`config.mk`:
```
export PLATFORM = ihp-sg13g2
export DESIGN_NAME = image_stream_gen
export DESIGN_NICKNAME = d
export VERILOG_FILES = /design/src/rtl/image_stream_gen.sv
export SDC_FILE = /design/constraint.sdc
export NUM_CORES = 1
export LEC_CHECK = 0
export BUFFER_PORTS_ARGS = -buffer_cell sg13g2_buf_4
export CAP_MARGIN = 10
export CORE_ASPECT_RATIO = 0.5
export CORE_MARGIN = 20
export CORE_UTILIZATION = 58
export DETAILED_ROUTE_END_ITERATION = 12
export GPL_TIMING_DRIVEN = 0
export MAX_ROUTING_LAYER = Metal4
export PLACE_DENSITY = 0.81
export SYNTH_ARGS = -nofsm -noshare
export SYNTH_HDL_FRONTEND = slang
export SYNTH_SLANG_ARGS = --single-unit
```
`constraint.sdc`:
```
create_clock -name clk -period 1.84 [get_ports clk]
set_input_delay 0.184 -clock clk [delete_from_list [all_inputs] [get_ports clk]]
set_output_delay 0.184 -clock clk [all_outputs]
set_load 0.05 [all_outputs]
```
`src/rtl/image_stream_gen.sv`:
```
// image_stream_gen: synthetic framed image-stream transmitter.
// Emits FRAME_START, per-row ROW_START / pixels / ROW_END, optional horizontal
// blanking, FRAME_END and a META_WORDS-long header region on the
// dvo/dtypeo/datao/meta_datao bus.
// Optional feature macro: IMAGE_STREAM_GEN_LFSR_EN (pattern 3 = 16-bit LFSR;
// when undefined no LFSR is built and pattern 3 produces the ramp).

`ifndef DTYPE_WIDTH
`define DTYPE_WIDTH 4
`endif
`ifndef DTYPE_FRAME_START
`define DTYPE_FRAME_START 4'd1
`endif
`ifndef DTYPE_FRAME_END
`define DTYPE_FRAME_END 4'd2
`endif
`ifndef DTYPE_ROW_START
`define DTYPE_ROW_START 4'd3
`endif
`ifndef DTYPE_ROW_END
`define DTYPE_ROW_END 4'd4
`endif
`ifndef DTYPE_PIXEL
`define DTYPE_PIXEL 4'd5
`endif
`ifndef DTYPE_HEADER
`define DTYPE_HEADER 4'd6
`endif

module image_stream_gen #(
  parameter int PIXEL_WIDTH    = 8,
  parameter int MAX_COLS_WIDTH = 11,
  parameter int MAX_ROWS_WIDTH = 11,
  parameter int META_WORDS     = 4
) (
  input  logic                      clk,
  input  logic                      resetb,
  input  logic                      enable,
  input  logic                      start,
  input  logic [MAX_COLS_WIDTH-1:0] num_cols,
  input  logic [MAX_ROWS_WIDTH-1:0] num_rows,
  input  logic [7:0]                hblank,
  input  logic [1:0]                pattern,
  output logic                      busy,
  output logic [15:0]               frame_count,
  output logic                      dvo,
  output logic [`DTYPE_WIDTH-1:0]   dtypeo,
  output logic [PIXEL_WIDTH-1:0]    datao,
  output logic [15:0]               meta_datao
);

  // Header index counter must be able to hold META_WORDS-1.
  localparam int META_W = (META_WORDS > 1) ? $clog2(META_WORDS) : 1;

  typedef enum logic [2:0] {
    ST_IDLE   = 3'd0,
    ST_FSTART = 3'd1,
    ST_RSTART = 3'd2,
    ST_PIX    = 3'd3,
    ST_REND   = 3'd4,
    ST_HBLANK = 3'd5,
    ST_FEND   = 3'd6,
    ST_META   = 3'd7
  } state_t;

  state_t                    state_r;
  logic [MAX_COLS_WIDTH-1:0] cols_r;
  logic [MAX_COLS_WIDTH-1:0] col_r;
  logic [MAX_ROWS_WIDTH-1:0] rows_r;
  logic [MAX_ROWS_WIDTH-1:0] row_r;
  logic [7:0]                hblank_r;
  logic [7:0]                hb_cnt_r;
  logic [1:0]                pattern_r;
  logic [META_W-1:0]         meta_k_r;
  logic [15:0]               frame_id_r;

  logic [PIXEL_WIDTH-1:0]    pixel_s;
  logic [31:0]               ramp_s;
  logic [31:0]               meta_idx_s;
  logic                      last_col_s;
  logic                      last_row_s;
  logic                      last_meta_s;
  logic                      accept_s;

`ifdef IMAGE_STREAM_GEN_LFSR_EN
  localparam logic [15:0] LFSR_SEED = 16'hACE1;

  logic [15:0] lfsr_r;
  logic [31:0] lfsr_ext_s;

  // One step of the Fibonacci LFSR, taps 16,14,13,11 (right-shifting form).
  function automatic logic [15:0] lfsr_next(input logic [15:0] s);
    logic fb;
    fb = s[0] ^ s[2] ^ s[3] ^ s[5];
    return {fb, s[15:1]};
  endfunction
`endif

  // Pixel value, end-of-row/frame/meta flags and start acceptance.
  always_comb begin
    ramp_s      = 32'(col_r) + 32'(row_r);
    meta_idx_s  = 32'(meta_k_r);
    last_col_s  = (col_r == (cols_r - MAX_COLS_WIDTH'(1'b1)));
    last_row_s  = (row_r == (rows_r - MAX_ROWS_WIDTH'(1'b1)));
    last_meta_s = (meta_k_r == META_W'(META_WORDS - 1));
    accept_s    = start && enable &&
                  (num_cols != {MAX_COLS_WIDTH{1'b0}}) &&
                  (num_rows != {MAX_ROWS_WIDTH{1'b0}});
`ifdef IMAGE_STREAM_GEN_LFSR_EN
    lfsr_ext_s  = {16'd0, lfsr_r};
`endif
    case (pattern_r)
      2'd0: pixel_s = ramp_s[PIXEL_WIDTH-1:0];
      2'd1: pixel_s = {PIXEL_WIDTH{1'b1}};
      2'd2: begin
        if (col_r[3] ^ row_r[3]) begin
          pixel_s = {PIXEL_WIDTH{1'b1}};
        end else begin
          pixel_s = {PIXEL_WIDTH{1'b0}};
        end
      end
`ifdef IMAGE_STREAM_GEN_LFSR_EN
      2'd3: pixel_s = lfsr_ext_s[PIXEL_WIDTH-1:0];
`else
      2'd3: pixel_s = ramp_s[PIXEL_WIDTH-1:0];
`endif
      default: pixel_s = ramp_s[PIXEL_WIDTH-1:0];
    endcase
  end

  // Frame sequencer: each state registers the bus word it emits and picks the next state.
  always_ff @(posedge clk) begin
    if (resetb) begin
      state_r     <= ST_IDLE;
      cols_r      <= {MAX_COLS_WIDTH{1'b0}};
      col_r       <= {MAX_COLS_WIDTH{1'b0}};
      rows_r      <= {MAX_ROWS_WIDTH{1'b0}};
      row_r       <= {MAX_ROWS_WIDTH{1'b0}};
      hblank_r    <= 8'd0;
      hb_cnt_r    <= 8'd0;
      pattern_r   <= 2'd0;
      meta_k_r    <= {META_W{1'b0}};
      frame_id_r  <= 16'd0;
      busy        <= 1'b0;
      frame_count <= 16'd0;
      dvo         <= 1'b0;
      dtypeo      <= {`DTYPE_WIDTH{1'b0}};
      datao       <= {PIXEL_WIDTH{1'b0}};
      meta_datao  <= 16'd0;
`ifdef IMAGE_STREAM_GEN_LFSR_EN
      lfsr_r      <= LFSR_SEED;
`endif
    end else if (!enable) begin
      // Abort: drop the frame silently, no FRAME_END, frame_count held.
      state_r    <= ST_IDLE;
      busy       <= 1'b0;
      dvo        <= 1'b0;
      dtypeo     <= {`DTYPE_WIDTH{1'b0}};
      datao      <= {PIXEL_WIDTH{1'b0}};
      meta_datao <= 16'd0;
    end else begin
      // Bus is idle unless the current state emits a word below.
      dvo        <= 1'b0;
      dtypeo     <= {`DTYPE_WIDTH{1'b0}};
      datao      <= {PIXEL_WIDTH{1'b0}};
      meta_datao <= 16'd0;
      case (state_r)
        ST_IDLE: begin
          if (accept_s) begin
            cols_r     <= num_cols;
            rows_r     <= num_rows;
            hblank_r   <= hblank;
            pattern_r  <= pattern;
            col_r      <= {MAX_COLS_WIDTH{1'b0}};
            row_r      <= {MAX_ROWS_WIDTH{1'b0}};
            meta_k_r   <= {META_W{1'b0}};
            frame_id_r <= frame_count;
            busy       <= 1'b1;
            state_r    <= ST_FSTART;
`ifdef IMAGE_STREAM_GEN_LFSR_EN
            lfsr_r     <= LFSR_SEED;
`endif
          end else begin
            busy <= 1'b0;
          end
        end
        ST_FSTART: begin
          dvo        <= 1'b1;
          dtypeo     <= `DTYPE_FRAME_START;
          meta_datao <= frame_id_r;
          state_r    <= ST_RSTART;
        end
        ST_RSTART: begin
          dvo        <= 1'b1;
          dtypeo     <= `DTYPE_ROW_START;
          meta_datao <= frame_id_r;
          state_r    <= ST_PIX;
        end
        ST_PIX: begin
          dvo        <= 1'b1;
          dtypeo     <= `DTYPE_PIXEL;
          datao      <= pixel_s;
          meta_datao <= frame_id_r;
`ifdef IMAGE_STREAM_GEN_LFSR_EN
          lfsr_r     <= lfsr_next(lfsr_r);
`endif
          if (last_col_s) begin
            col_r   <= {MAX_COLS_WIDTH{1'b0}};
            state_r <= ST_REND;
          end else begin
            col_r <= col_r + MAX_COLS_WIDTH'(1'b1);
          end
        end
        ST_REND: begin
          dvo        <= 1'b1;
          dtypeo     <= `DTYPE_ROW_END;
          meta_datao <= frame_id_r;
          if (hblank_r != 8'd0) begin
            // HBLANK lasts hb_cnt_r+1 cycles, i.e. exactly hblank_r.
            hb_cnt_r <= hblank_r - 8'd1;
            state_r  <= ST_HBLANK;
          end else if (last_row_s) begin
            state_r <= ST_FEND;
          end else begin
            row_r   <= row_r + MAX_ROWS_WIDTH'(1'b1);
            state_r <= ST_RSTART;
          end
        end
        ST_HBLANK: begin
          if (hb_cnt_r != 8'd0) begin
            hb_cnt_r <= hb_cnt_r - 8'd1;
          end else if (last_row_s) begin
            state_r <= ST_FEND;
          end else begin
            row_r   <= row_r + MAX_ROWS_WIDTH'(1'b1);
            state_r <= ST_RSTART;
          end
        end
        ST_FEND: begin
          dvo         <= 1'b1;
          dtypeo      <= `DTYPE_FRAME_END;
          meta_datao  <= frame_id_r;
          frame_count <= frame_count + 16'd1;
          meta_k_r    <= {META_W{1'b0}};
          state_r     <= ST_META;
        end
        ST_META: begin
          dvo        <= 1'b1;
          dtypeo     <= `DTYPE_HEADER;
          datao      <= meta_idx_s[PIXEL_WIDTH-1:0];
          meta_datao <= frame_id_r;
          if (last_meta_s) begin
            // busy drops here so a start in the next cycle is accepted.
            busy    <= 1'b0;
            state_r <= ST_IDLE;
          end else begin
            meta_k_r <= meta_k_r + META_W'(1'b1);
          end
        end
        default: begin
          busy    <= 1'b0;
          state_r <= ST_IDLE;
        end
      endcase
    end
  end

endmodule

```
==> results of run 1 <==
## cells in the mapped netlist, drive strengths merged
master	number	share of area
inv	31	0.013
dfrbpq	128	0.48
mux2	8	0.011
or2	4	0.0028
a221oi	23	0.026
nor4	26	0.026
a21o	4	0.0039
nor3	29	0.021
or4	17	0.019
nand4	12	0.010
xor2	28	0.031
nor2	61	0.034
nand3b	7	0.0068
nand2	156	0.087
tielo	1	0.00055
buf	61	0.042
a22oi	8	0.0066
nor2b	11	0.0076
tiehi	1	0.00055
and2	28	0.019
o21ai	49	0.034
and4	5	0.0055
a21oi	78	0.054
xnor2	28	0.031
or3	6	0.0058
nand2b	11	0.0076
and3	1	0.00097
nand3	22	0.015
## kinds of logic (layout without fill, tap and decap cells)
kind of cell / Yosys count / count (layout)
other: 2 / 129
xor gates and xnor gates: 56 / 56
DFF: 128 / 128
AOI/OAI and AO/OA: 162 / 162
muxes: 8 / 8
and+or+nand+nor: 396 / 396
buffers and inverters: 92 / 322
## through the flow
step / hold WS [ns] / total power (W) / setup WS, ns / setup TNS [ns] / std cells
floorplan: 0.255 / 0.00410 / 0.245 / 0 / 971
global placement: 0.260 / 0.00420 / 0.0484 / 0 / 1050
detailed placement: 0.262 / 0.00423 / -0.343 / -3.13 / 1094
CTS: 0.00546 / 0.00788 / 0.00336 / 0 / 1180
global route: 0.0168 / 0.00810 / -0.0805 / -0.311 / 1201
finish: 0.0253 / 0.00792 / 0.0234 / 0 / 1201
## metal layers
layer / wire [µm] / GRT usage
Metal4: 2130 / 0.00359
Metal2: 16100 / 0.278
Metal3: 12500 / 0.158
Metal5: 0 / -
## worst max-delay path, cell delays in order (launching register included)
cell and delay, ns:
dfrbpq_1 0.18, buf_8 0.08, nor4_2 0.13, buf_2 0.13, buf_2 0.10, buf_8 0.08
nand3_1 0.10, a21oi_2 0.09, o21ai_1 0.09, a221oi_1 0.18, buf_4 0.15, buf_16 0.08
buf_16 0.06, a221oi_1 0.08, a21oi_1 0.14
## what timing repair did
item	4_1_cts	5_1_grt
resized for setup	17	23
setup endpoints to repair	36	60
gates cloned	0	0
hold endpoints to repair	31	0
pin swaps	9	17
hold buffers	31	0
setup buffers	6	25
## sequential cells by signal (all words and copies together) (netlist names)
| signal | flops |
|---|---|
| cols_r | 11 |
| rows_r | 11 |
| datao | 8 |
| meta_datao | 16 |
| state_r | 3 |
| col_r | 11 |
| busy | 1 |
| hb_cnt_r | 8 |
| frame_id_r | 16 |
| frame_count | 16 |
| row_r | 11 |
| pattern_r | 2 |
| dvo | 1 |
| hblank_r | 8 |
| dtypeo | 3 |
| meta_k_r | 2 |
## power groups by stage
stage	clock [W]	sequential [W]	combinational [W]
after CTS	0.00363	0.00384	0.000415
after global placement	0	0.00386	0.000340
after floorplan	0	0.00386	0.000240
after global routing	0.00377	0.00384	0.000488
after detailed placement	0	0.00387	0.000365
final	0.00363	0.00384	0.000452
## how the worst max path moves through the flow
stage               slack [ns]    startpoint  cells past startpoint           to
finish                    0.02     rows_r[0]                     14   state_r[2]
global route             -0.08     rows_r[0]                     13   state_r[2]
CTS                      0.003    state_r[1]                     13     row_r[9]
detailed placement       -0.34      row_r[7]                     13   state_r[2]
global placement          0.05  num_rows[10]                     10  hblank_r[3]
floorplan                 0.25     rows_r[0]                     11     row_r[8]
## layout by cell type (no fill, tap or decap), types with 18 or more instances in the layout
master	n
dlygate4sd3_1	31
nand3_1	22
buf_8	38
xor2_1	28
inv_1	30
a221oi_1	23
buf_4	83
nor2_1	60
xnor2_1	28
nand2_1	154
a21oi_1	74
tiehi	128
nor3_1	27
buf_1	98
o21ai_1	49
buf_2	23
dfrbpq_1	125
and2_1	28
buf_16	18
## final cells by class
| type | instances | area (µm²) | share of cell area |
|---|---|---|---|
| Timing Repair Buffer | 185 | 2360 | 0.132 |
| Clock buffer | 49 | 1500 | 0.0841 |
| Multi-Input combinational cell | 622 | 6170 | 0.345 |
| Sequential cell | 128 | 6280 | 0.351 |
| Tie cell | 129 | 936 | 0.0523 |
| Inverter | 31 | 171 | 0.00953 |
| Buffer | 57 | 481 | 0.0269 |
==> run summary, run 1 <==
Power Dens Cells: 443 nW/µm²
Cell Area, Placed: 15500 µm²
Hold Path Origin: pattern[0]
Post-synthesis mux area share: 0.0111
GRT overflow: 0
Largest net degree at the start of global routing: 17
Sink of the worst hold path: pattern_r[0]
Initial antenna violation count: 0
Tap Count: 0
# diodes: 0
Fmax achieved: 0.550 GHz
Die W: 252 µm
Setup CP Type: reg -> reg
# setup viols final: 0
Worst path required time: 2.05 ns
Design area: 17900 µm²
Worst EP arrival: 2.03 ns
Clock tree buffer depth: 3
Register area share after synthesis: 0.479
Worst vdd ir: 16.4 mV
Seq pwr share: 0.485
Largest family of logic cells by synthesized area: simple AND/OR/NAND/NOR gates
Die Span Y: 146 µm
Num ports: 82
Reg-to-reg startpoint: rows_r[0]
Crit start category: flip-flop
CTS Buf Count: 49
Root Driver: buf_8
First-pass GRT wire length: 46700 µm
WL/cell: 25.6 µm
Cell count of the worst reg-to-reg path: 14
Internal cell power: 0.00659 W
Syn. warnings: 1
Total track usage: 0.148
Pleak: 381 nW
Compound-Gate Fraction of Synth Area: 0.124
Unrepaired setup endpoints after global routing: true
Drt total wl: 30700 µm
Slew @ Worst Pin: 0.415 ns
Row cnt: 27
Min-Delay Path Depth: 3
Status: complete, but fails checks
Largest fanout on the critical path: 6
Iteration-0 DRC Markers: 731
Synth Instances: 844
Hold/Removal Path Class: in -> reg
Synth Register Bits: 128
Netlist cell types: 36
First drt pass iteration count: 5
Switching power of the nets: 0.00133 W
XOR/XNOR Fraction of Synth Area: 0.0621
FF-to-FF End: state_r[2]
Fillers: 801
Htree depth: 5
Clock Pin Slew Worst Setup and Hold Paths: 0.03 ns
Flop2flop setup slack: 0.02 ns
Average size of a mapped cell: 15.5 µm²
Worst-skew pair later-pin latency: 0.37 ns
CTS Sinks: 128
Die area: 36900 µm²
Drt via density: 6.13
Post-route clock period utilization: 0.987
Final Util: 0.826
Max-fanout violation count: 1
Shortest period the worst path allows: 1.82 ns
Port bufs: 79
Clock share of power: 0.458
GP Congestion: 0.621
Core area: 21700 µm²
Hpwl dp: 21300 µm
TritonCTS clock tree: done
Share of cells above drive strength 1: 0.153
Final Skew: 0.00574 ns
Slew Limit Fails: 0
Logic pwr share: 0.057
Failing checks: max-fanout violations
Crit. End Element: flip-flop
Hold Violations, Final: 0
Vias: 7359
Number of global-route vias before repair: 7065
Starting Density: 0.604
Area Overhead vs Synth: 36.7%
Mapped cell area: 13100 µm²
Final nets: 1239
Fraction of the mapped netlist area in simple logic gates: 0.268
Switching Share: 0.168
Routed Antenna Nets: 0
Max Cap Viol: 0
Slew HR: 0.835
DR DRC count: 0
(Power assumes the default switching activity.)
==> run 2, diff against run 1 <==
--- a/config.mk
+++ b/config.mk
@@ -7,13 +7,15 @@
 export LEC_CHECK = 0
 export BUFFER_PORTS_ARGS = -buffer_cell sg13g2_buf_4
 export CAP_MARGIN = 10
+export CELL_PAD_IN_SITES_DETAIL_PLACEMENT = 1
+export CELL_PAD_IN_SITES_GLOBAL_PLACEMENT = 1
 export CORE_ASPECT_RATIO = 0.5
 export CORE_MARGIN = 20
-export CORE_UTILIZATION = 58
+export CORE_UTILIZATION = 47
 export DETAILED_ROUTE_END_ITERATION = 12
 export GPL_TIMING_DRIVEN = 0
 export MAX_ROUTING_LAYER = Metal4
-export PLACE_DENSITY = 0.81
+export PLACE_DENSITY_LB_ADDON = 0.1
 export SYNTH_ARGS = -nofsm -noshare
 export SYNTH_HDL_FRONTEND = slang
 export SYNTH_SLANG_ARGS = --single-unit
==> run 2 against run 1 <==
The run ends with max-fanout violations, negative setup slack unresolved. Cell area is 0.59% lower. Core utilization down 16 points. Global-route usage shrank 0.82 points. Sequential cell count is the same. Final cell count fell by 1.2%.
==> run summary, run 2 (same netlist as run 1, synthesis figures left out) <==
Status: complete, but fails checks
Failing checks: max-fanout violations, negative setup slack
Final nets: 1224 (-1.2%)
Pleak: 555 nW (+46%)
Crit start category: flip-flop
WL/cell: 31.0 µm (+21%)
Fin cells: 1186 (-1.2%)
Worst-skew pair later-pin latency: 0.38 ns (about the same)
Switching power of the nets: 0.00147 W (+10%)
Hpwl dp: 23900 µm (+12%)
Port bufs: 79 (unchanged)
FF-to-FF End: hb_cnt_r[2]
# setup viols final: 1 (+1)
Max-fanout violation count: 1 (unchanged)
Row cnt: 30 (+11%)
Max Cap Viol: 0 (unchanged)
Die W: 276 µm (+9.3%)
DP Cell Count: 1094 (unchanged)
Die Span Y: 158 µm (+8.1%)
Area Overhead vs Synth: 35.9%
Final Skew: 0.0115 ns (+0.00573 ns)
Die area: 43600 µm² (+18%)
Routed Antenna Nets: 0 (unchanged)
Clock share of power: 0.466 (+0.008)
DRT Metal2 WL: 19900 µm (+24%)
Slew Limit Fails: 0 (unchanged)
Top layer in use: Metal4
Sink of the worst hold path: cols_r[10]
Design area: 17800 µm² (-0.59%)
# diodes: 0 (unchanged)
Power Dens Cells: 453 nW/µm² (+2.3%)
Num ports: 82 (unchanged)
Switching Share: 0.182 (+0.0141)
Most frequent cells in the layout: nand2_1, tiehi, dfrbpq_1
CTS Buf Count: 49 (unchanged)
Drt via density: 6.21 (+1.3%)
Final WS setup: -0.0850 ns (-0.108 ns)
Slew @ Worst Pin: 0.363 ns (-0.0520 ns)
GRT overflow: 0 (unchanged)
Initial antenna violation count: 0 (unchanged)
Flop2flop setup slack: -0.08 ns (-0.11 ns)
Power, Total: 0.00805 W (+1.7%)
Fmax achieved: 0.519 GHz (-5.6%)
Hold Violations, Final: 0 (unchanged)
Hold Path Origin: num_cols[10]
Reg-to-reg startpoint: state_r[1]
Worst path required time: 2.05 ns (about the same)
Crit. End Element: flip-flop
Internal cell power: 0.00658 W (about the same)
Most common cell after layout, fill and taps aside: nand2_1
Cell Area, Placed: 15500 µm² (unchanged)
Clock tree buffer depth: 3 (unchanged)
Number of global-route vias before repair: 7253 (+2.7%)
Tap Count: 0 (unchanged)
Setup CP Type: reg -> reg
Pre-CTS WS: -0.390 ns (-0.0469 ns)
Largest net degree at the start of global routing: 17 (unchanged)
Hold/Removal Path Class: in -> reg
Root Driver: buf_8
TritonCTS clock tree: done
CTS Sinks: 128 (unchanged)
Logic pwr share: 0.057 (about the same)
First drt pass iteration count: 5 (unchanged)
Vias: 7361 (+0.027%)
First-pass GRT wire length: 50900 µm (+9.1%)
Post-route clock period utilization: 1.05 (+0.0589)
Worst EP arrival: 2.14 ns (+0.11 ns)
Shortest period the worst path allows: 1.92 ns (+0.108 ns)
Clock Pin Slew Worst Setup and Hold Paths: 0.03 ns (about the same)
Metal3 Routed Length: 15000 µm (+20%)
Drt total wl: 36700 µm (+19%)
Metal4 wire length: 1760 µm (-18%)
Largest fanout on the critical path: 8 (+2)
Min-Delay Path Depth: 3 (unchanged)
Core area: 26700 µm² (+23%)
Htree depth: 5 (unchanged)
Slew HR: 0.855 (+0.0208)
Unrepaired setup endpoints after global routing: true
DR DRC count: 0 (unchanged)
Seq pwr share: 0.477 (-0.008)
Worst vdd ir: 18.4 mV (+12%)
Total track usage: 0.139 (-0.00819)
Iteration-0 DRC Markers: 532 (-27%)
Starting Density: 0.490 (-0.115)
Share of cells above drive strength 1: 0.159 (+0.00615)
GP Congestion: 0.605 (-2.6%)
Cell count of the worst reg-to-reg path: 11 (-3)
Top Registers: frame_count (16), frame_id_r (16), meta_datao (16)
## run 2: cell types whose count changed in the layout (fill, tap and decap cells not counted), sizes merged
cell         delta
buf            -11
dlygate4sd3     -4
## run 2: worst max-delay path by stage
stage | startpoint | end | slack [ns] | cells after the start
6_report | state_r[1] | hb_cnt_r[2] | -0.08 | 11
5_1_grt | state_r[1] | hb_cnt_r[2] | -0.13 | 11
4_1_cts | rows_r[3] | state_r[2] | 0.009 | 13
3_5_place_dp | rows_r[0] | state_r[2] | -0.39 | 12
3_3_place_gp | num_cols[3] | hblank_r[2] | -0.02 | 10
2_1_floorplan | rows_r[0] | row_r[8] | 0.25 | 11
## run 2: area by class of cell
type	count	area [µm²]
plain buffers	57	519
clock buffers	49	1500
fillers	1731	8940
inverters	31	171
multi-input cells	622	6160
flip-flops and latches	128	6280
tie cells	129	936
repair buffers	170	2220
## run 2: through the flow
| step | hold WS, ns | util | TNS (ns) |
|---|---|---|---|
| final | 0.00383 | 0.666 | -0.0850 |
| after global routing | 0.000814 | 0.666 | -1.36 |
| after CTS | 0.00167 | 0.655 | 0 |
| after detailed placement | 0.264 | 0.579 | -6.16 |
| after global placement | 0.260 | 0.567 | -0.125 |
| after floorplan | 0.255 | - | 0 |
## run 2: what timing repair did
item	CTS	global route
setup buffers	6	14
hold buffers	25	2
pin swaps	8	16
endpoints found under the setup margin	35	51
resized for setup	23	28
endpoints found under the hold margin	25	2
## run 2: routing by layer
metal,GRT usage,up-vias
Metal1,-,3566
Metal3,0.151,243
Metal5,-,-
Metal4,0.00124,0
Metal2,0.261,3552
## run 2: power by group through the flow
stage	Sequential (W)	Combinational, W	Clock (W)
final	0.00384	0.000459	0.00375
after global routing	0.00384	0.000502	0.00389
after CTS	0.00384	0.000421	0.00371
after detailed placement	0.00387	0.000375	0
after global placement	0.00387	0.000346	0
after floorplan	0.00386	0.000240	0
## run 2: worst max-delay path, stage by stage, from the launching register on
cell and delay (ns):
dfrbpq_1 0.17, buf_4 0.08, buf_4 0.10, nand2b_1 0.09
buf_2 0.14, nor2_1 0.30, nand2_1 0.16, a21oi_2 0.11
buf_1 0.11, buf_1 0.19, o21ai_1 0.11, a221oi_1 0.20
==> run 3, diff against run 2 <==
--- a/config.mk
+++ b/config.mk
@@ -11,7 +11,8 @@
 export CELL_PAD_IN_SITES_GLOBAL_PLACEMENT = 1
 export CORE_ASPECT_RATIO = 0.5
 export CORE_MARGIN = 20
-export CORE_UTILIZATION = 47
+export CORE_UTILIZATION = 48
+export CTS_BUF_LIST = sg13g2_buf_8
 export DETAILED_ROUTE_END_ITERATION = 12
 export GPL_TIMING_DRIVEN = 0
 export MAX_ROUTING_LAYER = Metal4
==> run 3 against run 2 <==
The flow finishes with violations (max-fanout violations). Sequential power hardly changed. Sequential share of layout area rose by 1.6 points. Via count shrank 6.7%. Clock skew decreased by 0.00062 ns.
==> run summary, run 3 (same netlist as run 1, synthesis figures left out) <==
Htree depth: 5 (unchanged)
Crit start category: flip-flop
GP Congestion: 0.603 (-0.38%)
Core area: 26500 µm² (-1.0%)
Slew Limit Fails: 0 (unchanged)
Setup CP Type: reg -> reg
Post-route clock period utilization: 0.974 (-0.0722)
Hold/Removal Path Class: in -> reg
Max-fanout violation count: 1 (unchanged)
Root Driver: buf_8
Hold Path Origin: hblank[5]
# setup viols final: 0 (-1)
CTS Buf Count: 49 (unchanged)
Cell count of the worst reg-to-reg path: 12 (+1)
Slew HR: 0.871 (+0.0161)
Max Cap Viol: 0 (unchanged)
Status: complete, but fails checks
Clock tree buffer depth: 3 (unchanged)
Final Skew: 0.0109 ns (-0.000623 ns)
Total track usage: 0.137 (-0.00203)
Power Dens Cells: 422 nW/µm² (-6.9%)
Initial antenna violation count: 0 (unchanged)
GRT overflow: 0 (unchanged)
Most common cell after layout, fill and taps aside: nand2_1
Iteration-0 DRC Markers: 427 (-20%)
First-pass GRT wire length: 50000 µm (-1.8%)
Reg-to-reg startpoint: state_r[1]
Hold_buf cts: 0 (-100%)
First drt pass iteration count: 4 (-1)
Die W: 274 µm (-0.89%)
Sink of the worst hold path: hblank_r[5]
Top layer in use: Metal4
Power, Total: 0.00716 W (-11%)
TritonCTS clock tree: done
Die area: 42900 µm² (-1.7%)
Tap Count: 0 (unchanged)
Failing checks: max-fanout violations
Metal3 Routed Length: 13300 µm (-12%)
Final nets: 1205 (-1.6%)
DR DRC count: 0 (unchanged)
FF-to-FF End: row_r[3]
Starting Density: 0.495 (+0.00504)
Final Util: 0.642 (-0.0237)
Hold Violations, Final: 0 (unchanged)
Fmax achieved: 0.558 GHz (+7.4%)
Num ports: 82 (unchanged)
Final WS setup: 0.0478 ns (+0.133 ns)
Flop2flop setup slack: 0.05 ns (+0.13 ns)
Top Registers: frame_count (16), frame_id_r (16), meta_datao (16)
Worst vdd ir: 20.7 mV (+12%)
Drt via density: 5.89 (-5.2%)
# diodes: 0 (unchanged)
Clock Pin Slew Worst Setup and Hold Paths: 0.03 ns (about the same)
Crit. End Element: flip-flop
Min-Delay Path Depth: 3 (unchanged)
Share of cells above drive strength 1: 0.153 (-0.00597)
Vias: 6869 (-6.7%)
Die Span Y: 157 µm (-0.78%)
Hpwl dp: 24500 µm (+2.3%)
Drt total wl: 32300 µm (-12%)
CTS Sinks: 128 (unchanged)
Shortest period the worst path allows: 1.79 ns (-0.133 ns)
Port bufs: 79 (unchanged)
Routed Antenna Nets: 0 (unchanged)
Most frequent cells in the layout: nand2_1, tiehi, dfrbpq_1
Worst path required time: 2.00 ns (-0.05 ns)
Worst-skew pair later-pin latency: 0.30 ns (-0.08 ns)
Hold Slack: 0.0548 ns (+0.0509 ns)
Worst EP arrival: 1.95 ns (-0.19 ns)
Pleak: 565 nW (+1.8%)
Largest fanout on the critical path: 8 (unchanged)
Row cnt: 30 (unchanged)
Fillers: 1778 (+2.7%)
Slew @ Worst Pin: 0.323 ns (-0.0404 ns)
DRT Metal2 WL: 17900 µm (-10%)
WL/cell: 27.7 µm (-11%)
Metal4 wire length: 1120 µm (-36%)
Pre-CTS WS: -0.346 ns (+0.0435 ns)
Number of global-route vias before repair: 7199 (-0.74%)
Largest net degree at the start of global routing: 17 (unchanged)
Area Overhead vs Synth: 29.7%
==> run 3: changes by cell type in the layout (fill, tap and decap cells not counted), sizes merged <==
cell	previous run	this run
buf	249	257
dlygate4sd3	27	0
==> run 3: worst max-delay path by stage <==
stage	startpoint	to	slack [ns]	depth (start not counted)
finish	state_r[1]	row_r[3]	0.05	12
global route	row_r[7]	state_r[2]	-0.05	13
CTS	row_r[7]	state_r[2]	-0.02	13
detailed placement	row_r[7]	row_r[2]	-0.35	13
global placement	num_cols[3]	hblank_r[2]	0.009	10
floorplan	rows_r[0]	row_r[8]	0.25	11
==> run 3: per-stage QoR <==
stage	area (µm²)	setup TNS, ns	cells
2_1_floorplan	14000	0	971
3_3_place_gp	15200	0	1050
3_5_place_dp	15500	-5.38	1094
4_1_cts	16700	-0.0160	1147
5_1_grt	17000	-0.151	1167
6_report	17000	0	1167
==> run 3: worst max-delay path: stages, from the launching register on <==
cell and delay [ns]:
dfrbpq_1 0.17, buf_4 0.09, buf_2 0.12, inv_2 0.09
nand2_1 0.11, nor2_1 0.12, a21oi_2 0.12, nand4_1 0.22
buf_2 0.15, buf_2 0.10, buf_2 0.12, or4_1 0.20
o21ai_1 0.05
==> run 3: cell type report <==
| cell class | count | area [µm²] | area share |
|---|---|---|---|
| buffer | 57 | 501 | 0.0295 |
| timing repair buffer | 151 | 1780 | 0.105 |
| multi-input combinational | 622 | 6160 | 0.363 |
| inverter | 31 | 171 | 0.0100 |
| clock buffer | 49 | 1160 | 0.0681 |
| tie | 129 | 936 | 0.0551 |
| sequential | 128 | 6270 | 0.369 |
==> run 3: power by group <==
group / internal [W] / switching (W) / total (W)
sequential: 0.00381 / 0.0000268 / 0.00384
clock: 0.00194 / 0.000964 / 0.00291
combinational: 0.000162 / 0.000247 / 0.000409
total: 0.00592 / 0.00124 / 0.00716
==> run 3: timing repair <==
item / in CTS / in global routing
setup buffers: 5 / 23
pin swaps: 6 / 18
endpoints found under the setup margin: 36 / 47
resized for setup: 17 / 19
==> run 3: per-layer routing <==
layer	up-vias	track usage
Metal4	0	0.00216
Metal2	3161	0.252
Metal5	-	-
Metal3	183	0.153
Metal1	3525	-
